`config.mk`:
```
export PLATFORM = asap7
export DESIGN_NAME = squash_unit_tree
export DESIGN_NICKNAME = d
export VERILOG_FILES = /design/src/rtl/squash_pkg.sv /design/src/rtl/squash_tree_node.sv /design/src/rtl/squash_unit_tree.sv
export SDC_FILE = /design/constraint.sdc
export NUM_CORES = 1
export LEC_CHECK = 0
export BUFFER_PORTS_ARGS = -buffer_cell BUFx2_ASAP7_75t_R
export CAP_MARGIN = 40
export CORE_AREA = 1.2 1.2 11.6 11.8
export CORNER = BC
export DETAILED_ROUTE_END_ITERATION = 8
export DIE_AREA = 0 0 12.8 13
export PLACE_DENSITY = 0.66
export SYNTH_ARGS = -nofsm -noshare
export SYNTH_HDL_FRONTEND = slang
export SYNTH_SLANG_ARGS = --single-unit
```
`constraint.sdc`:
```
# times in ps, capacitances in fF
create_clock -name clk -period 730 [get_ports clk]
set_clock_uncertainty 10 [all_clocks]
set_input_delay 146 -clock clk [delete_from_list [all_inputs] [get_ports clk]]
set_output_delay 146 -clock clk [all_outputs]
set_load 10 [all_outputs]
```
`src/rtl/squash_pkg.sv`:
```
// Shared helpers for the squash arbiter: modular sequence age and
// elaboration-time sizing of the radix comparator tree.
package squash_pkg;

  localparam int unsigned c_target_bits = 32;

  // Distance of seq ahead of base, modulo 2^bits; smaller means older.
  function automatic logic [31:0] seq_age(input logic [31:0] seq,
                                          input logic [31:0] base,
                                          input int unsigned bits);
    logic [31:0] mask;
    mask = (bits >= 32) ? '1 : ((32'd1 << bits) - 32'd1);
    return (seq - base) & mask;
  endfunction

  function automatic int unsigned pow_int(input int unsigned b, input int unsigned e);
    int unsigned r;
    r = 1;
    for (int unsigned i = 0; i < e; i++) r = r * b;
    return r;
  endfunction

  function automatic int unsigned tree_levels(input int unsigned n, input int unsigned radix);
    int unsigned l;
    int unsigned cap;
    l   = 0;
    cap = 1;
    while (cap < n) begin
      cap = cap * radix;
      l++;
    end
    return l;
  endfunction

endpackage

```
`src/rtl/squash_tree_node.sv`:
```
// One comparator-tree node: selects the oldest valid input relative to i_base,
// lowest input position winning ties. Payload carries seq_num in its top bits.
module squash_tree_node
  import squash_pkg::*;
#(
  parameter int unsigned p_radix     = 2,
  parameter int unsigned p_seq_bits  = 5,
  parameter int unsigned p_data_bits = 37
) (
  input  logic [p_seq_bits-1:0]                 i_base,
  input  logic [p_radix-1:0]                    i_val,
  input  logic [p_radix-1:0][p_data_bits-1:0]   i_data,
  output logic                                  o_val,
  output logic [p_data_bits-1:0]                o_data
);

  logic [p_seq_bits-1:0] w_age;
  logic [p_seq_bits-1:0] w_best_age;

  always_comb begin
    o_val      = 1'b0;
    o_data     = '0;
    w_age      = '0;
    w_best_age = '0;
    for (int unsigned j = 0; j < p_radix; j++) begin
      w_age = p_seq_bits'(seq_age(32'(i_data[j][p_data_bits-1 -: p_seq_bits]),
                                  32'(i_base), p_seq_bits));
      // Strict less-than keeps the earlier position on equal age.
      if (i_val[j] && (!o_val || (w_age < w_best_age))) begin
        o_val      = 1'b1;
        o_data     = i_data[j];
        w_best_age = w_age;
      end
    end
  end

endmodule

```
`src/rtl/squash_unit_tree.sv`:
```
// Oldest-first squash arbiter: radix comparator tree over per-source squashes,
// registered grant, commit-tracked age base and optional younger-squash window.
module squash_unit_tree
  import squash_pkg::*;
#(
  parameter int unsigned p_num_arb      = 2,
  parameter int unsigned p_seq_num_bits = 5,
  parameter int unsigned p_radix        = 4,
  parameter int unsigned p_suppress     = 1
) (
  input  logic                                          clk,
  input  logic                                          rst,
  input  logic [p_num_arb-1:0]                          arb_val,
  input  logic [p_num_arb-1:0][p_seq_num_bits-1:0]      arb_seq_num,
  input  logic [p_num_arb-1:0][c_target_bits-1:0]       arb_target,
  input  logic                                          commit_val,
  input  logic [p_seq_num_bits-1:0]                     commit_seq_num,
  output logic                                          gnt_val,
  output logic [p_seq_num_bits-1:0]                     gnt_seq_num,
  output logic [c_target_bits-1:0]                      gnt_target
);

  typedef struct packed {
    logic [p_seq_num_bits-1:0] seq_num;
    logic [c_target_bits-1:0]  target;
  } t_squash_msg;

  localparam int unsigned c_levels   = tree_levels(p_num_arb, p_radix);
  localparam int unsigned c_msg_bits = $bits(t_squash_msg);

  function automatic logic [p_seq_num_bits-1:0] age_of(input logic [p_seq_num_bits-1:0] s,
                                                       input logic [p_seq_num_bits-1:0] b);
    return p_seq_num_bits'(seq_age(32'(s), 32'(b), p_seq_num_bits));
  endfunction

  logic                       r_gnt_val;
  t_squash_msg                r_gnt;
  logic [p_seq_num_bits-1:0]  r_base;

  logic                       w_act_val;
  logic [p_seq_num_bits-1:0]  w_act_seq;
  logic [p_seq_num_bits-1:0]  w_act_age;
  logic [p_num_arb-1:0]       w_cand;
  logic                       w_win_val;
  t_squash_msg                w_win;

  // Anything not strictly older than the live squash is already covered by it.
  always_comb begin
    w_cand    = '0;
    w_act_age = age_of(w_act_seq, r_base);
    for (int unsigned i = 0; i < p_num_arb; i++) begin
      w_cand[i] = arb_val[i] &&
                  !(w_act_val && (age_of(arb_seq_num[i], r_base) >= w_act_age));
    end
  end

  for (genvar l = 0; l <= c_levels; l++) begin : g_lvl
    localparam int unsigned c_n = pow_int(p_radix, c_levels - l);
    logic [c_n-1:0]                  w_val;
    logic [c_n-1:0][c_msg_bits-1:0]  w_data;

    if (l == 0) begin : g_leaf
      for (genvar i = 0; i < c_n; i++) begin : g_in
        if (i < p_num_arb) begin : g_src
          assign w_val[i]  = w_cand[i];
          assign w_data[i] = t_squash_msg'{seq_num: arb_seq_num[i], target: arb_target[i]};
        end else begin : g_pad
          assign w_val[i]  = 1'b0;
          assign w_data[i] = '0;
        end
      end
    end else begin : g_node
      for (genvar n = 0; n < c_n; n++) begin : g_n
        squash_tree_node #(
          .p_radix     (p_radix),
          .p_seq_bits  (p_seq_num_bits),
          .p_data_bits (c_msg_bits)
        ) u_node (
          .i_base (r_base),
          .i_val  (g_lvl[l-1].w_val[n*p_radix +: p_radix]),
          .i_data (g_lvl[l-1].w_data[n*p_radix +: p_radix]),
          .o_val  (w_val[n]),
          .o_data (w_data[n])
        );
      end
    end
  end

  assign w_win_val = g_lvl[c_levels].w_val[0];
  assign w_win     = t_squash_msg'(g_lvl[c_levels].w_data[0]);

  always_ff @(posedge clk or negedge rst) begin
    if (!rst) begin
      r_gnt_val <= 1'b0;
      r_gnt     <= '0;
      r_base    <= '0;
    end else begin
      r_gnt_val <= w_win_val;
      if (w_win_val) r_gnt <= w_win;
      if (commit_val) r_base <= commit_seq_num + p_seq_num_bits'(1);
    end
  end

  if (p_suppress != 0) begin : g_supp
    logic                       r_act_val;
    logic [p_seq_num_bits-1:0]  r_act_seq;
    logic                       w_clear;

    assign w_clear = commit_val && (age_of(commit_seq_num, r_base) >= w_act_age);

    // A new grant is always older than the live one, so it simply replaces it.
    always_ff @(posedge clk or negedge rst) begin
      if (!rst) begin
        r_act_val <= 1'b0;
        r_act_seq <= '0;
      end else if (w_win_val) begin
        r_act_val <= 1'b1;
        r_act_seq <= w_win.seq_num;
      end else if (w_clear) begin
        r_act_val <= 1'b0;
      end
    end

    assign w_act_val = r_act_val;
    assign w_act_seq = r_act_seq;
  end else begin : g_nosupp
    assign w_act_val = 1'b0;
    assign w_act_seq = '0;
  end

  assign gnt_val     = r_gnt_val;
  assign gnt_seq_num = r_gnt.seq_num;
  assign gnt_target  = r_gnt.target;

endmodule
```
After elaboration in Yosys (flattened, before gate mapping)
Index checks and enable logic that the tools add are counted.
Widths: inputs -> output; s select.
Word-level totals
  input bits: 84
  word-level logic and storage cells: 32
  latch bits: 0
  ROM bits: 0
  memory bits (writable): 0
  bits in registers: 44
  output and inout port bits: 38
  memories: 0
Operators by class
  add/subtract/negate cells: 5
  magnitude comparators: 4
  shifts and indexed selects: 0
  reduce and logical (&&, ||, !) cells: 11
  bitwise gates (word level): 0
  equal/unequal tests: 0
  div/mod/pow operators: 0
  multiply operators: 0
  mux-type cells: 7
Operators by type and width (number)
  $mux 37: 2
  $sub 5x5->5: 4
  $ge 5x5->1: 3
  $logic_and 1x1->1: 6
  $add 5x1->5 const B: 1
  $lt 5x5->1: 1
  $mux 5: 1
  $mux 1: 4
  $logic_not 1->1: 3
  $reduce_bool 2->1: 1
  $logic_or 1x1->1: 1

Depth between registers and ports, before layout
Gate-level depths: netlist (run 1).
  depth after elaboration: 11
  gate-level depth with buffers: 14
  gate-level depth less buffers: 12

Cells and area by module
A second synthesis (run 1) with hierarchy kept.
Second synthesis, totals
  cells, all modules: 674
  area, all modules: 79.213 µm²
By module, submodules not included
  squash_tree_node: cells each 398, times used 1, sequential area each 0.000 µm², area an instance 41.538 µm²
  squash_unit_tree: cells each 276, times used 1, sequential area each 16.680 µm², area an instance 37.675 µm²

Worst setup path after synthesis (run 1)
No wires, ideal clock.
  path kind: input to register
  start: input arb_seq_num[5] (netlist name)
  end: register g_supp.r_act_seq[3]
  required time: 705.1 ps
  cell stages on the path: 12
  slack: 265.4 ps
  arrival time: 439.7 ps
  setup time: 14.9 ps
  path buffers: 1
  cell sequence: OR2x2 MAJx2 MAJx2 FAx1 INVx1 OR5x1 OA211x2 NAND2x1 AOI22x1 OAI21x1 BUFx2 OA222x2
On the way
  longest elaborated chain between the ends: 7
  elaborated cells between the ends (all ways): 10
  those cells by class: add/sub: 1; order compare: 2; mux: 2; reduce/logical: 5
RTL lines
  from (decl): line squash_unit_tree.sv:14  | input logic [p_num_arb-1:0][p_seq_num_bits-1:0] arb_seq_num,
  $sub 5x5->5 (*): line squash_pkg.sv:13  | return (seq - base) & mask;
  $ge 5x5->1: line squash_unit_tree.sv:53  | !(w_act_val && (age_of(arb_seq_num[i], r_base) >= w_act_age));
  $logic_and 1x1->1: line squash_unit_tree.sv:53
  $logic_not 1->1: line squash_unit_tree.sv:53
  $logic_and 1x1->1: line squash_unit_tree.sv:52  | w_cand[i] = arb_val[i] &&
  $logic_and 1x1->1 (*): line squash_tree_node.sv:29  | if (i_val[j] && (!o_val || (w_age < w_best_age))) begin
  $mux 37 / $mux 1 (equally long branches): line squash_tree_node.sv:29
  to (signal assigned): line squash_unit_tree.sv:118  | r_act_seq <= w_win.seq_num;
  to (decl): line squash_unit_tree.sv:106  | logic [p_seq_num_bits-1:0] r_act_seq;
Every way passes the cells marked *; elsewhere a longest branch is shown, timed or not.
A chain may end at the register's enable or synchronous reset.

Worst setup path after layout (run 1)
  start: input arb_seq_num[5] (netlist name)
  end: register r_gnt (netlist bit gnt_target[27])
On the way
  longest elaborated chain between the ends: 7
  elaborated cells between the ends (all ways): 10
  those cells by class: add/sub: 1; order compare: 2; mux: 2; reduce/logical: 5
RTL lines
  $sub 5x5->5 (*): line squash_pkg.sv:13
  $ge 5x5->1: line squash_unit_tree.sv:53
  $logic_and 1x1->1: line squash_unit_tree.sv:53
  $logic_not 1->1: line squash_unit_tree.sv:53
  $logic_and 1x1->1: line squash_unit_tree.sv:52
  $logic_and 1x1->1 (*): line squash_tree_node.sv:29
  $mux 37 / $mux 1 (equally long branches): line squash_tree_node.sv:29
  to (signal assigned): line squash_unit_tree.sv:99  | if (w_win_val) r_gnt <= w_win;
  to (decl): line squash_unit_tree.sv:37  | t_squash_msg r_gnt;
Marked as above.

==> results_tabular.tex, run 1 <==
\begin{tabular}{lr}
\hline
Metric & Value \\
\hline
\multicolumn{2}{l}{\textbf{Power and ir drop}} \\
Largest voltage drop on the vdd net & 5.38 mV \\
Power per unit of standard cell area & 16100 nW/um\^{}2 \\
P\_leak & 27.5 nW \\
Final Power & 0.883 mW \\
\multicolumn{2}{l}{\textbf{Placement}} \\
Input/output buffers & 121 \\
RePlAce Congestion & 0.531 \\
Number of cells in the design after placement & 497 \\
Final HPWL from detailed placement & 811 um \\
Minimum setup slack after placement & 200 ps \\
\multicolumn{2}{l}{\textbf{Logic synthesis}} \\
Commonest cells in the netlist & 50 x INVx1\_ASAP7\_75t\_R, 44 x DFFASRHQNx1\_ASAP7\_75t\_R, 39 x OA222x2\_ASAP7\_75t\_R \\
Fraction of post-synthesis cell area in the top cell type by area & 39.7\% \\
Number of synthesized register bits & 44 \\
Dominant combinational cell family by area after synthesis & compound AO/OA/AOI/OAI gates \\
Proportion of synthesized chip area in sequential cells & 39.7\% \\
Number of distinct library cells after synthesis & 32 \\
Fraction of the mapped netlist area in adder cells & 5.89\% \\
Leading cell types by total area after synthesis & DFFASRHQNx1\_ASAP7\_75t\_R 40\%, OA222x2\_ASAP7\_75t\_R 16\%, XNOR2x2\_ASAP7\_75t\_R 5.7\% \\
Cell with the most instances after synthesis & INVx1\_ASAP7\_75t\_R \\
Primary FF master, synth & DFFASRHQNx1\_ASAP7\_75t\_R \\
Yosys warning total & 1 \\
Async set-reset flop share out of synthesis & 100\% \\
Share of the synthesized area in compound gates (AO/OA/AOI/OAI) & 28.1\% \\
Post-synth top area cell & DFFASRHQNx1\_ASAP7\_75t\_R \\
Post-synthesis cell area & 42.1 sq um \\
Simple-gate share of the synthesized area & 7.31\% \\
Instance count of the mapped netlist & 269 \\
Xor-xnor portion of the synthesized cell area & 9.60\% \\
Syn avg cell area & 0.156 sq um \\
\multicolumn{2}{l}{\textbf{Clock network}} \\
Clock tree from TritonCTS & built \\
Bufs on Longest Clock Path & 2 \\
Clock-pin slew on the worst setup and hold paths & 31 ps \\
Post\_cts resized & 0 \\
H-tree level count & 2 \\
Clock Tree Root & BUFx2\_ASAP7\_75t\_R \\
CTS Buf Count & 5 \\
Number of hold buffers added after cts & 0 \\
Total setup buffers inserted after CTS & 0 \\
Worst-skew pair later-pin latency & 43 ps \\
Clk sink count & 44 \\
\multicolumn{2}{l}{\textbf{Routing}} \\
Number of optimization iterations in the first detailed-route pass & 3 \\
Drt initial violations & 108 \\
Routed vias & 3485 \\
Via count normalized by instance count & 6.90 \\
Drt drc & 0 \\
Post-Route WL & 1020 um \\
Average wire per cell in the routed design & 2.02 um \\
DRT antenna net count & 0 \\
\multicolumn{2}{l}{\textbf{Critical path}} \\
R2r startpoint & r\_base[1]\$\_DFFE\_PN0P\_ \\
Crit path capture & gnt\_target[27]\$\_DFFE\_PN0P\_ \\
Kind of start point of the critical path & input pin \\
Setup slack on the worst flop-to-flop path & 283 ps \\
CP max stage delay & 70 ps \\
Worst-path maximum fanout & 23 \\
Critical Path Most Common Cell & MAJx2\_ASAP7\_75t\_R \\
Top Family by Delay on Critical Path & compound AO/OA/AOI/OAI gates \\
Path length in cells of the critical path & 12 \\
Reg2reg path depth & 10 \\
Crit end category & flop \\
Library cell contributing the largest single delay on the critical path & FAx1\_ASAP7\_75t\_R \\
Crit path buffers/inverters & 3 \\
Cells traversed along the worst timing path & BUFx2, OR2x2, MAJx2, MAJx2, FAx1, INVx1, OR5x1, OA211x2, NAND2x1, AO221x1, BUFx6f, OA222x2 \\
Critical path class & input pin to flop \\
First element of the critical path & arb\_seq\_num[5] \\
Terminus of the critical flop-to-flop path & gnt\_target[27]\$\_DFFE\_PN0P\_ \\
Data required, critical path & 748 ps \\
Arrival time of the worst setup path & 506 ps \\
\multicolumn{2}{l}{\textbf{Cells and area}} \\
Growth of design area from synthesis to finish & 30.4\% \\
Diode count & 0 \\
Fillers & 549 \\
Final net count & 519 \\
Fin cells & 505 \\
Share of post-route cells with drive strength above 1 & 54.8\% \\
Final Core Density & 51.8\% \\
\multicolumn{2}{l}{\textbf{Floorplan}} \\
Width of the die & 12.8 um \\
Die Span Y & 13 um \\
Initial core utilization & 39.7\% \\
Placeable core region & 106 sq um \\
Die Area & 166 sq um \\
Io pins & 122 \\
Cell Rows & 38 \\
\multicolumn{2}{l}{\textbf{STA}} \\
RSZ-0062 raised after global routing & no \\
Slew HR & 54.4\% \\
Clock period minus final worst setup slack & 487 ps \\
Final Max Slew Viols & 0 \\
PnR worst setup slack & 243 ps \\
Final Hold Vio Count & 0 \\
Portion of the clock cycle consumed by the worst path in the final layout & 66.8\% \\
Setup Total Neg Slack & 0 ps \\
Final count of negative-setup-slack endpoints & 0 \\
Max Clock Freq & 2050 MHz \\
Slew @ Worst Pin & 146 ps \\
\multicolumn{2}{l}{\textbf{Min path}} \\
Hold depth & 2 \\
Path class of the lowest-slack min-delay path & flop to flop \\
\multicolumn{2}{l}{\textbf{Global routing}} \\
Number of global-route vias before repair & 3193 \\
Overall global routing resource usage & 7.32\% \\
Maximum number of pins on one net before global-route repair & 45 \\
Wire length of the first global-routing pass & 1580 um \\
Total congestion overflow after global routing & 0 \\
\multicolumn{2}{l}{\textbf{Job}} \\
Max Cap Viol & 0 \\
\multicolumn{2}{l}{\textbf{Run status}} \\
Status & finished, final reports clean \\
\hline
\end{tabular}
-- layout make-up --
| class | count | area, sq um | share of cell area [%] |
|---|---|---|---|
| flip-flops and latches | 44 | 16.7 | 30.4 |
| repair buffers | 125 | 9.58 | 17.5 |
| inverters | 54 | 2.42 | 4.41 |
| clock inverters | 3 | 0.262 | 0.478 |
| clock buffers | 5 | 0.365 | 0.664 |
| tie cells | 44 | 1.92 | 3.51 |
| well taps | 76 | 2.22 | 4.04 |
| multi-input cells | 154 | 21.4 | 39.0 |
-- registers in the layout, summed over array words and instances (netlist names) --
signal,flops
r_base,5
gnt_target,32
g_supp.r_act_seq,5
gnt_val,1
g_supp.r_act_val,1
-- logic make-up (layout without fill, tap and decap cells) --
| logic type | count (synthesis) | in the layout |
|---|---|---|
| compound gates | 80 | 80 |
| buf+inv | 70 | 187 |
| flops | 44 | 44 |
| simple gates | 34 | 34 |
| xor+xnor | 25 | 25 |
| fa+ha+maj | 15 | 15 |
| other cells | 1 | 44 |
-- power breakdown --
group | internal, mW | leakage [nW] | total, mW | switching, mW
combinational | 0.286 | 21.7 | 0.650 | 0.364
sequential | 0.166 | 5.39 | 0.187 | 0.0208
clock | 0.0124 | 0.413 | 0.0456 | 0.0332
-- layer usage --
layer	vias to the layer above	wire length, um	track usage [%]
M1	1239	-	-
M2	1895	389	17.4
M3	284	434	13.0
M4	67	125	2.60
M5	0	70	3.19
M6	0	0	0
M7	-	0	0
-- worst min-delay path, stage by stage (launching register included) --
cell                     delay [ps]
DFFASRHQNx1_ASAP7_75t_R          41
INVx1_ASAP7_75t_R                 7
OA222x2_ASAP7_75t_R              18
-- how the worst min path moves through the flow --
stage / start / slack (ps) / endpoint
final: gnt_target[31]$_DFFE_PN0P_ / 41 / gnt_target[31]$_DFFE_PN0P_
after global routing: gnt_target[21]$_DFFE_PN0P_ / 43 / gnt_target[21]$_DFFE_PN0P_
after CTS: gnt_target[13]$_DFFE_PN0P_ / 41 / gnt_target[13]$_DFFE_PN0P_
after detailed placement: gnt_target[21]$_DFFE_PN0P_ / 40 / gnt_target[21]$_DFFE_PN0P_
after global placement: gnt_target[18]$_DFFE_PN0P_ / 41 / gnt_target[18]$_DFFE_PN0P_
after floorplan: g_supp.r_act_val$_DFFE_PN0P_ / 46 / g_supp.r_act_val$_DFFE_PN0P_
-- stage by stage --
stage	hold WS (ps)	cell area (sq um)
3_5_place_dp	40.3	54.2
4_1_cts	41.3	54.9
6_report	41.1	54.9
5_1_grt	42.5	54.9
3_3_place_gp	40.6	53.5
2_1_floorplan	46.3	43.9
-- cells in the final DEF, fill, tap and decap left out, drive strengths merged, types with 2 or more instances in the layout --
cell	Yosys	final
AND3	2	2
INV	54	57
OR3	6	6
XNOR2	17	17
BUF	16	130
NAND2	12	12
OA21	9	9
XOR2	8	8
FA	7	7
AND2	4	4
AO22	4	4
OA221	2	2
MAJ	8	8
OR2	8	8
DFFASRHQN	44	44
OAI21	5	5
OA211	4	4
TIEHI	1	44
AO221	6	6
AO21	6	6
AOI21	2	2
OA222	39	39
No activity file was read; power rests on OpenSTA's default activity.
==> run 2, diff against run 1 <==
--- a/config.mk
+++ b/config.mk
@@ -11,7 +11,7 @@
 export CORNER = BC
 export DETAILED_ROUTE_END_ITERATION = 8
 export DIE_AREA = 0 0 12.8 13
-export PLACE_DENSITY = 0.66
+export PLACE_DENSITY = 0.69
 export SYNTH_ARGS = -nofsm -noshare
 export SYNTH_HDL_FRONTEND = slang
 export SYNTH_SLANG_ARGS = --single-unit
==> constraint.sdc (replaced) <==
# times in ps, capacitances in fF
create_clock -name clk -period 420 [get_ports clk]
set_clock_uncertainty 10 [all_clocks]
set_input_delay 84 -clock clk [delete_from_list [all_inputs] [get_ports clk]]
set_output_delay 84 -clock clk [all_outputs]
set_load 10 [all_outputs]
==> run 2 against run 1 <==
Against the previous run: power grew 75%; utilization grew 0.37 points; via count grew 1.0%; final area grew 0.72%; routed wire length grew 3.0%; sequential power grew 72%; count of clock-buffer cells in the layout grew 2; critical path depth grew 1; die area is the same; register-to-register slack lost 230 ps.
==> results_tabular.tex, run 2 (synthesis gave the netlist of run 1 again) <==
\begin{tabular}{lr}
\hline
Metric & Value \\
\hline
\multicolumn{2}{l}{\textbf{Run status}} \\
Status & finished, final reports clean \\
\multicolumn{2}{l}{\textbf{Critical path}} \\
Arrival time of the worst setup path & 390 ps (-115 ps) \\
Library cell contributing the largest single delay on the critical path & DFFASRHQNx1\_ASAP7\_75t\_R \\
Setup slack on the worst flop-to-flop path & 48 ps (-235 ps) \\
Top Family by Delay on Critical Path & simple AND/OR/NAND/NOR gates \\
Path length in cells of the critical path & 13 (+1) \\
Critical path class & flop to flop \\
Crit path capture & gnt\_target[12]\$\_DFFE\_PN0P\_ \\
Reg2reg path depth & 13 (+3) \\
Cells traversed along the worst timing path & OR2x2, MAJx2, MAJx2, FAx1, XNOR2x2, XNOR2x2, NAND2x1, OR2x2, OA221x2, AND3x1, AO21x1, BUFx3, OA222x2 \\
First element of the critical path & r\_base[0]\$\_DFFE\_PN0P\_ \\
Terminus of the critical flop-to-flop path & gnt\_target[12]\$\_DFFE\_PN0P\_ \\
Data required, critical path & 438 ps (-310 ps) \\
Kind of start point of the critical path & flop \\
R2r startpoint & r\_base[0]\$\_DFFE\_PN0P\_ \\
Crit path buffers/inverters & 1 (-2) \\
Worst-path maximum fanout & 22 (-4.3\%) \\
Crit end category & flop \\
CP max stage delay & 60 ps (-10 ps) \\
\multicolumn{2}{l}{\textbf{STA}} \\
Slew HR & 54.8\% (+0.43 points) \\
Final Hold Vio Count & 0 (unchanged) \\
PnR worst setup slack & 48.2 ps (-194 ps) \\
Portion of the clock cycle consumed by the worst path in the final layout & 88.5\% \\
Hold Worst Slack & 40.9 ps (-0.165 ps) \\
RSZ-0062 raised after global routing & no \\
Max Clock Freq & 2690 MHz \\
Setup Total Neg Slack & 0 ps (unchanged) \\
Slew @ Worst Pin & 145 ps (-1.37 ps) \\
Final count of negative-setup-slack endpoints & 0 (unchanged) \\
Final Max Slew Viols & 0 (unchanged) \\
Clock period minus final worst setup slack & 372 ps \\
\multicolumn{2}{l}{\textbf{Global routing}} \\
Wire length of the first global-routing pass & 1630 um (+3.3\%) \\
M2 track utilization from global routing & 17.8\% (+0.47 points) \\
Maximum number of pins on one net before global-route repair & 45 (unchanged) \\
Number of global-route vias before repair & 3314 (+3.8\%) \\
Total congestion overflow after global routing & 0 (unchanged) \\
M4 global-route usage & 2.81\% (+0.21 points) \\
M3 track demand over resource in global routing & 13.9\% (+0.90 points) \\
Most used routing layer in global routing & M2 \\
Overall global routing resource usage & 7.57\% (+0.26 points) \\
\multicolumn{2}{l}{\textbf{Min path}} \\
Hold depth & 2 (unchanged) \\
Path class of the lowest-slack min-delay path & flop to flop \\
\multicolumn{2}{l}{\textbf{Clock network}} \\
Total setup buffers inserted after CTS & 0 (unchanged) \\
Clk sink count & 44 (unchanged) \\
Clock-pin slew on the worst setup and hold paths & 30 ps (about the same) \\
Bufs on Longest Clock Path & 2 (unchanged) \\
Post\_cts resized & 0 (unchanged) \\
Clock Tree Root & BUFx2\_ASAP7\_75t\_R \\
H-tree level count & 2 (unchanged) \\
Number of hold buffers added after cts & 0 (unchanged) \\
CTS Buf Count & 5 (unchanged) \\
Worst-skew pair later-pin latency & 42 ps (about the same) \\
Clock tree from TritonCTS & built \\
\multicolumn{2}{l}{\textbf{Floorplan}} \\
Placeable core region & 106 sq um (unchanged) \\
Die Span Y & 13 um (unchanged) \\
Width of the die & 12.8 um (unchanged) \\
Die Area & 166 sq um (unchanged) \\
Initial core utilization & 39.7\% (unchanged) \\
Cell Rows & 38 (unchanged) \\
Io pins & 122 (unchanged) \\
\multicolumn{2}{l}{\textbf{Cells and area}} \\
Share of post-route cells with drive strength above 1 & 55.3\% (+0.52 points) \\
Fin cells & 510 (+0.99\%) \\
Growth of design area from synthesis to finish & 31.4\% \\
Most common library cell in the layout ignoring fill and taps & BUFx2\_ASAP7\_75t\_R \\
Diode count & 0 (unchanged) \\
Final net count & 524 (+0.96\%) \\
Max reg flops & 32 (unchanged) \\
Top library cells by usage in the layout, fill and taps aside & 126 x BUFx2\_ASAP7\_75t\_R, 50 x INVx1\_ASAP7\_75t\_R, 44 x DFFASRHQNx1\_ASAP7\_75t\_R, 44 x TIEHIx1\_ASAP7\_75t\_R, 39 x OA222x2\_ASAP7\_75t\_R \\
\multicolumn{2}{l}{\textbf{Routing}} \\
DRT antenna net count & 0 (unchanged) \\
Drt initial violations & 80 (-26\%) \\
Average wire per cell in the routed design & 2.06 um (+2.0\%) \\
Via count normalized by instance count & 6.90 (about the same) \\
Drt drc & 0 (unchanged) \\
Number of optimization iterations in the first detailed-route pass & 3 (unchanged) \\
Routed vias & 3520 (+1.0\%) \\
Post-Route WL & 1050 um (+3.0\%) \\
\multicolumn{2}{l}{\textbf{Power and ir drop}} \\
P\_leak & 27.6 nW (+0.41\%) \\
Logic gate share of total power & 72.4\% (-1.2 points) \\
Power Internal & 0.819 mW (+76\%) \\
Flop pwr share & 20.8\% (-0.4 points) \\
Clock network fraction of total power & 6.8\% (+1.6 points) \\
Power dissipated by switching net loads & 0.731 mW (+75\%) \\
Largest voltage drop on the vdd net & 8.31 mV (+54\%) \\
Power per unit of standard cell area & 28000 nW/um\^{}2 (+74\%) \\
Final Power & 1.55 mW (+75\%) \\
Sw Ratio & 47.2\% (-0.21 points) \\
\multicolumn{2}{l}{\textbf{Job}} \\
Max Cap Viol & 0 (unchanged) \\
\multicolumn{2}{l}{\textbf{Placement}} \\
Input/output buffers & 121 (unchanged) \\
Final HPWL from detailed placement & 837 um (+3.2\%) \\
RePlAce Congestion & 0.551 (+3.8\%) \\
Number of cells in the design after placement & 502 (+1.0\%) \\
Minimum setup slack after placement & 14.6 ps (-185 ps) \\
\hline
\end{tabular}
[run 2: cell types whose count changed in the layout (fill, tap and decap cells not counted)]
cell	previous run	this run
BUFx3_ASAP7_75t_R	0	8
INVx4_ASAP7_75t_R	1	0
INVx3_ASAP7_75t_R	1	0
BUFx10_ASAP7_75t_R	3	0
BUFx12_ASAP7_75t_R	0	2
[run 2: stage by stage]
step	area, sq um	util, %
6_report	55.3	52.2
4_1_cts	55.3	52.2
3_3_place_gp	54.3	51.3
2_1_floorplan	43.9	-
5_1_grt	55.3	52.2
3_5_place_dp	54.3	51.3
[run 2: worst register-to-register path, stage delays in order, from the launching register on]
cell                     delay, ps
DFFASRHQNx1_ASAP7_75t_R         60
OR2x2_ASAP7_75t_R               26
MAJx2_ASAP7_75t_R               21
MAJx2_ASAP7_75t_R               21
FAx1_ASAP7_75t_R                17
XNOR2x2_ASAP7_75t_R             29
XNOR2x2_ASAP7_75t_R             30
NAND2x1_ASAP7_75t_R             12
OR2x2_ASAP7_75t_R               16
OA221x2_ASAP7_75t_R             15
AND3x1_ASAP7_75t_R              21
AO21x1_ASAP7_75t_R              18
BUFx3_ASAP7_75t_R               27
OA222x2_ASAP7_75t_R             35
[run 2: cell type report]
cell class                 count  area (sq um)
fill                         551          50.6
clock inverter                 1         0.102
multi-input combinational    154          21.4
timing repair buffer         130          9.67
tap                           76          2.22
tie                           44          1.92
clock buffer                   7         0.831
inverter                      54          2.42
sequential                    44          16.7
[run 2: power groups by stage]
stage                     Sequential, mW  Combinational (mW)  Clock (mW)
after floorplan                    0.324               0.974           0
after global placement             0.327                1.11           0
after detailed placement           0.328                1.12           0
after CTS                          0.323                1.13       0.108
after global routing               0.326                1.16       0.112
final                              0.322                1.12       0.106
[run 2: worst min path at each step]
stage | start | slack [ps] | end
CTS | gnt_target[8]$_DFFE_PN0P_ | 41 | gnt_target[8]$_DFFE_PN0P_
floorplan | g_supp.r_act_val$_DFFE_PN0P_ | 46 | g_supp.r_act_val$_DFFE_PN0P_
finish | gnt_target[8]$_DFFE_PN0P_ | 41 | gnt_target[8]$_DFFE_PN0P_
detailed placement | gnt_target[5]$_DFFE_PN0P_ | 40 | gnt_target[5]$_DFFE_PN0P_
global route | arb_target[34] | 42 | gnt_target[2]$_DFFE_PN0P_
global placement | gnt_target[8]$_DFFE_PN0P_ | 40 | gnt_target[8]$_DFFE_PN0P_
[run 2: routing by layer]
metal,wire (um),vias to the layer above,share of wire (%)
M1,-,1249,-
M2,392,1921,37
M3,459,286,44
M4,135,64,13
M5,63,0,6.0
M6,0,0,0
M7,0,-,0
==> run 3, diff against run 2 <==
--- a/config.mk
+++ b/config.mk
@@ -9,9 +9,11 @@
 export CAP_MARGIN = 40
 export CORE_AREA = 1.2 1.2 11.6 11.8
 export CORNER = BC
+export CTS_CLUSTER_SIZE = 10
 export DETAILED_ROUTE_END_ITERATION = 8
 export DIE_AREA = 0 0 12.8 13
 export PLACE_DENSITY = 0.69
+export RECOVER_POWER = 100
 export SYNTH_ARGS = -nofsm -noshare
 export SYNTH_HDL_FRONTEND = slang
 export SYNTH_SLANG_ARGS = --single-unit
==> run 3 against run 2 <==
Against the previous run: register-to-register slack got worse by 9 ps; critical endpoint unchanged; sequential share of layout area up 0.056 points; non-clock buffer count unchanged; highest routed layer unchanged; critical path depth did not move; worst hold slack unchanged.
==> results_tabular.tex, run 3 (synthesis gave the netlist of run 1 again) <==
\begin{tabular}{lr}
\hline
Metric & Value \\
\hline
\multicolumn{2}{l}{\textbf{Run status}} \\
Status & finished, final reports clean \\
\multicolumn{2}{l}{\textbf{Placement}} \\
Number of cells in the design after placement & 502 (unchanged) \\
Input/output buffers & 121 (unchanged) \\
RePlAce Congestion & 0.551 (unchanged) \\
Final HPWL from detailed placement & 837 um (unchanged) \\
\multicolumn{2}{l}{\textbf{Critical path}} \\
Kind of start point of the critical path & flop \\
Data required, critical path & 438 ps (about the same) \\
Arrival time of the worst setup path & 399 ps (+9 ps) \\
Critical path class & flop to flop \\
First element of the critical path & r\_base[0]\$\_DFFE\_PN0P\_ \\
Crit end category & flop \\
Worst-path maximum fanout & 22 (unchanged) \\
R2r startpoint & r\_base[0]\$\_DFFE\_PN0P\_ \\
\multicolumn{2}{l}{\textbf{Clock network}} \\
Clock-pin slew on the worst setup and hold paths & 30 ps (about the same) \\
Clock tree from TritonCTS & built \\
Clk sink count & 44 (unchanged) \\
H-tree level count & 2 (unchanged) \\
CTS Buf Count & 5 (unchanged) \\
Bufs on Longest Clock Path & 2 (unchanged) \\
Number of hold buffers added after cts & 0 (unchanged) \\
Worst-skew pair later-pin latency & 42 ps (about the same) \\
Post\_cts resized & 0 (unchanged) \\
Total setup buffers inserted after CTS & 0 (unchanged) \\
Clock Tree Root & BUFx2\_ASAP7\_75t\_R \\
\multicolumn{2}{l}{\textbf{Floorplan}} \\
Io pins & 122 (unchanged) \\
Placeable core region & 106 sq um (unchanged) \\
Die Area & 166 sq um (unchanged) \\
Die Span Y & 13 um (unchanged) \\
Width of the die & 12.8 um (unchanged) \\
Cell Rows & 38 (unchanged) \\
Initial core utilization & 39.7\% (unchanged) \\
\multicolumn{2}{l}{\textbf{STA}} \\
Max Clock Freq & 2630 MHz (-2.4\%) \\
Slew @ Worst Pin & 144 ps (-0.784 ps) \\
Slew HR & 55.0\% (+0.25 points) \\
Hold Worst Slack & 40.9 ps (unchanged) \\
Portion of the clock cycle consumed by the worst path in the final layout & 90.7\% (+2.2 points) \\
RSZ-0062 raised after global routing & no \\
Setup Total Neg Slack & 0 ps (unchanged) \\
Final Max Slew Viols & 0 (unchanged) \\
Final count of negative-setup-slack endpoints & 0 (unchanged) \\
Final Hold Vio Count & 0 (unchanged) \\
Clock period minus final worst setup slack & 381 ps (+9.14 ps) \\
\multicolumn{2}{l}{\textbf{Routing}} \\
Drt initial violations & 75 (-6.3\%) \\
Average wire per cell in the routed design & 2.06 um (about the same) \\
Post-Route WL & 1050 um (about the same) \\
DRT antenna net count & 0 (unchanged) \\
Via count normalized by instance count & 6.90 (about the same) \\
Drt drc & 0 (unchanged) \\
Routed wire length on M4 & 136 um (+0.74\%) \\
M3 wire length & 458 um (-0.22\%) \\
Routed vias & 3517 (-0.085\%) \\
Number of optimization iterations in the first detailed-route pass & 3 (unchanged) \\
M2 Routed Length & 390 um (-0.51\%) \\
\multicolumn{2}{l}{\textbf{Cells and area}} \\
Most common library cell in the layout ignoring fill and taps & BUFx2\_ASAP7\_75t\_R \\
Growth of design area from synthesis to finish & 31.1\% \\
Diode count & 0 (unchanged) \\
Top library cells by usage in the layout, fill and taps aside & 130 x BUFx2\_ASAP7\_75t\_R, 53 x INVx1\_ASAP7\_75t\_R, 44 x DFFASRHQNx1\_ASAP7\_75t\_R, 44 x TIEHIx1\_ASAP7\_75t\_R, 39 x OA222x2\_ASAP7\_75t\_R \\
Final net count & 524 (unchanged) \\
Fillers & 549 (-0.36\%) \\
Max reg flops & 32 (unchanged) \\
Fin cells & 510 (unchanged) \\
Share of post-route cells with drive strength above 1 & 54.6\% (-0.69 points) \\
\multicolumn{2}{l}{\textbf{Power and ir drop}} \\
Sw Ratio & 47.3\% (+0.11 points) \\
Largest voltage drop on the vdd net & 8.69 mV (+4.6\%) \\
Power per unit of standard cell area & 28000 nW/um\^{}2 (-0.30\%) \\
Flop pwr share & 20.8\% (about the same) \\
Logic gate share of total power & 72.3\% (about the same) \\
Power dissipated by switching net loads & 0.729 mW (-0.26\%) \\
P\_leak & 27.4 nW (-0.63\%) \\
Power Internal & 0.813 mW (-0.69\%) \\
Clock network fraction of total power & 6.9\% (about the same) \\
\multicolumn{2}{l}{\textbf{Global routing}} \\
Overall global routing resource usage & 7.57\% (unchanged) \\
Number of global-route vias before repair & 3314 (unchanged) \\
Maximum number of pins on one net before global-route repair & 45 (unchanged) \\
Wire length of the first global-routing pass & 1630 um (unchanged) \\
Total congestion overflow after global routing & 0 (unchanged) \\
\multicolumn{2}{l}{\textbf{Min path}} \\
Launch point of the worst hold path & gnt\_target[8]\$\_DFFE\_PN0P\_ \\
Path class of the lowest-slack min-delay path & flop to flop \\
\multicolumn{2}{l}{\textbf{Job}} \\
Max Cap Viol & 0 (unchanged) \\
\hline
\end{tabular}
-- run 3: area by class of cell --
cell class                 count  area (sq um)  share of cell area (%)
multi-input combinational    154          21.4                    38.8
timing repair buffer         130          9.61                    17.4
clock inverter                 1         0.102                   0.185
tap                           76          2.22                    4.02
inverter                      54          2.38                    4.31
clock buffer                   7         0.831                    1.51
sequential                    44          16.7                    30.2
tie                           44          1.92                    3.49
-- run 3: critical path: stages, from the launching register on --
cell and delay, ps:
DFFASRHQNx1_ASAP7_75t_R 60, OR2x2_ASAP7_75t_R 26, MAJx2_ASAP7_75t_R 21, MAJx2_ASAP7_75t_R 21, FAx1_ASAP7_75t_R 17, XNOR2x2_ASAP7_75t_R 29
XNOR2x2_ASAP7_75t_R 30, NAND2x1_ASAP7_75t_R 12, OR2x2_ASAP7_75t_R 16, OA221x2_ASAP7_75t_R 15, AND3x1_ASAP7_75t_R 21, AO21x1_ASAP7_75t_R 17
BUFx2_ASAP7_75t_R 34, OA222x2_ASAP7_75t_R 33
-- run 3: worst paths after layout --
kind	to	slack, ps	cells past startpoint
min	gnt_target[8]$_DFFE_PN0P_	41	2
max in group asynchronous	g_supp.r_act_seq[3]$_DFFE_PN0P_	315	1
min in group asynchronous	gnt_target[14]$_DFFE_PN0P_	56	1
max	gnt_target[12]$_DFFE_PN0P_	39	13
min reg2reg	gnt_target[8]$_DFFE_PN0P_	41	2
max reg2reg	gnt_target[12]$_DFFE_PN0P_	39	13
-- run 3: routing by layer --
metal  track usage, %  share of wire (%)  vias to the layer above
M1                  -                  -                     1249
M2               17.8                 37                     1916
M3               13.9                 44                      288
M4               2.81                 13                       64
M5               2.74                6.0                        0
M6                  0                  0                        0
M7                  0                  0                        -
-- run 3: power groups by stage --
stage | logic [mW] | registers, mW | clock network (mW)
CTS | 1.13 | 0.323 | 0.108
detailed placement | 1.12 | 0.328 | 0
finish | 1.11 | 0.321 | 0.106
global route | 1.16 | 0.325 | 0.112
floorplan | 0.974 | 0.324 | 0
global placement | 1.11 | 0.327 | 0
-- run 3: metrics by stage --
stage	util, %	setup WS (ps)	cell area (sq um)	power, mW
global route	52.1	28.0	55.2	1.59
floorplan	-	17.4	43.9	1.30
CTS	52.2	49.6	55.3	1.56
finish	52.1	39.1	55.2	1.54
detailed placement	51.3	14.6	54.3	1.45
global placement	51.3	18.5	54.3	1.44
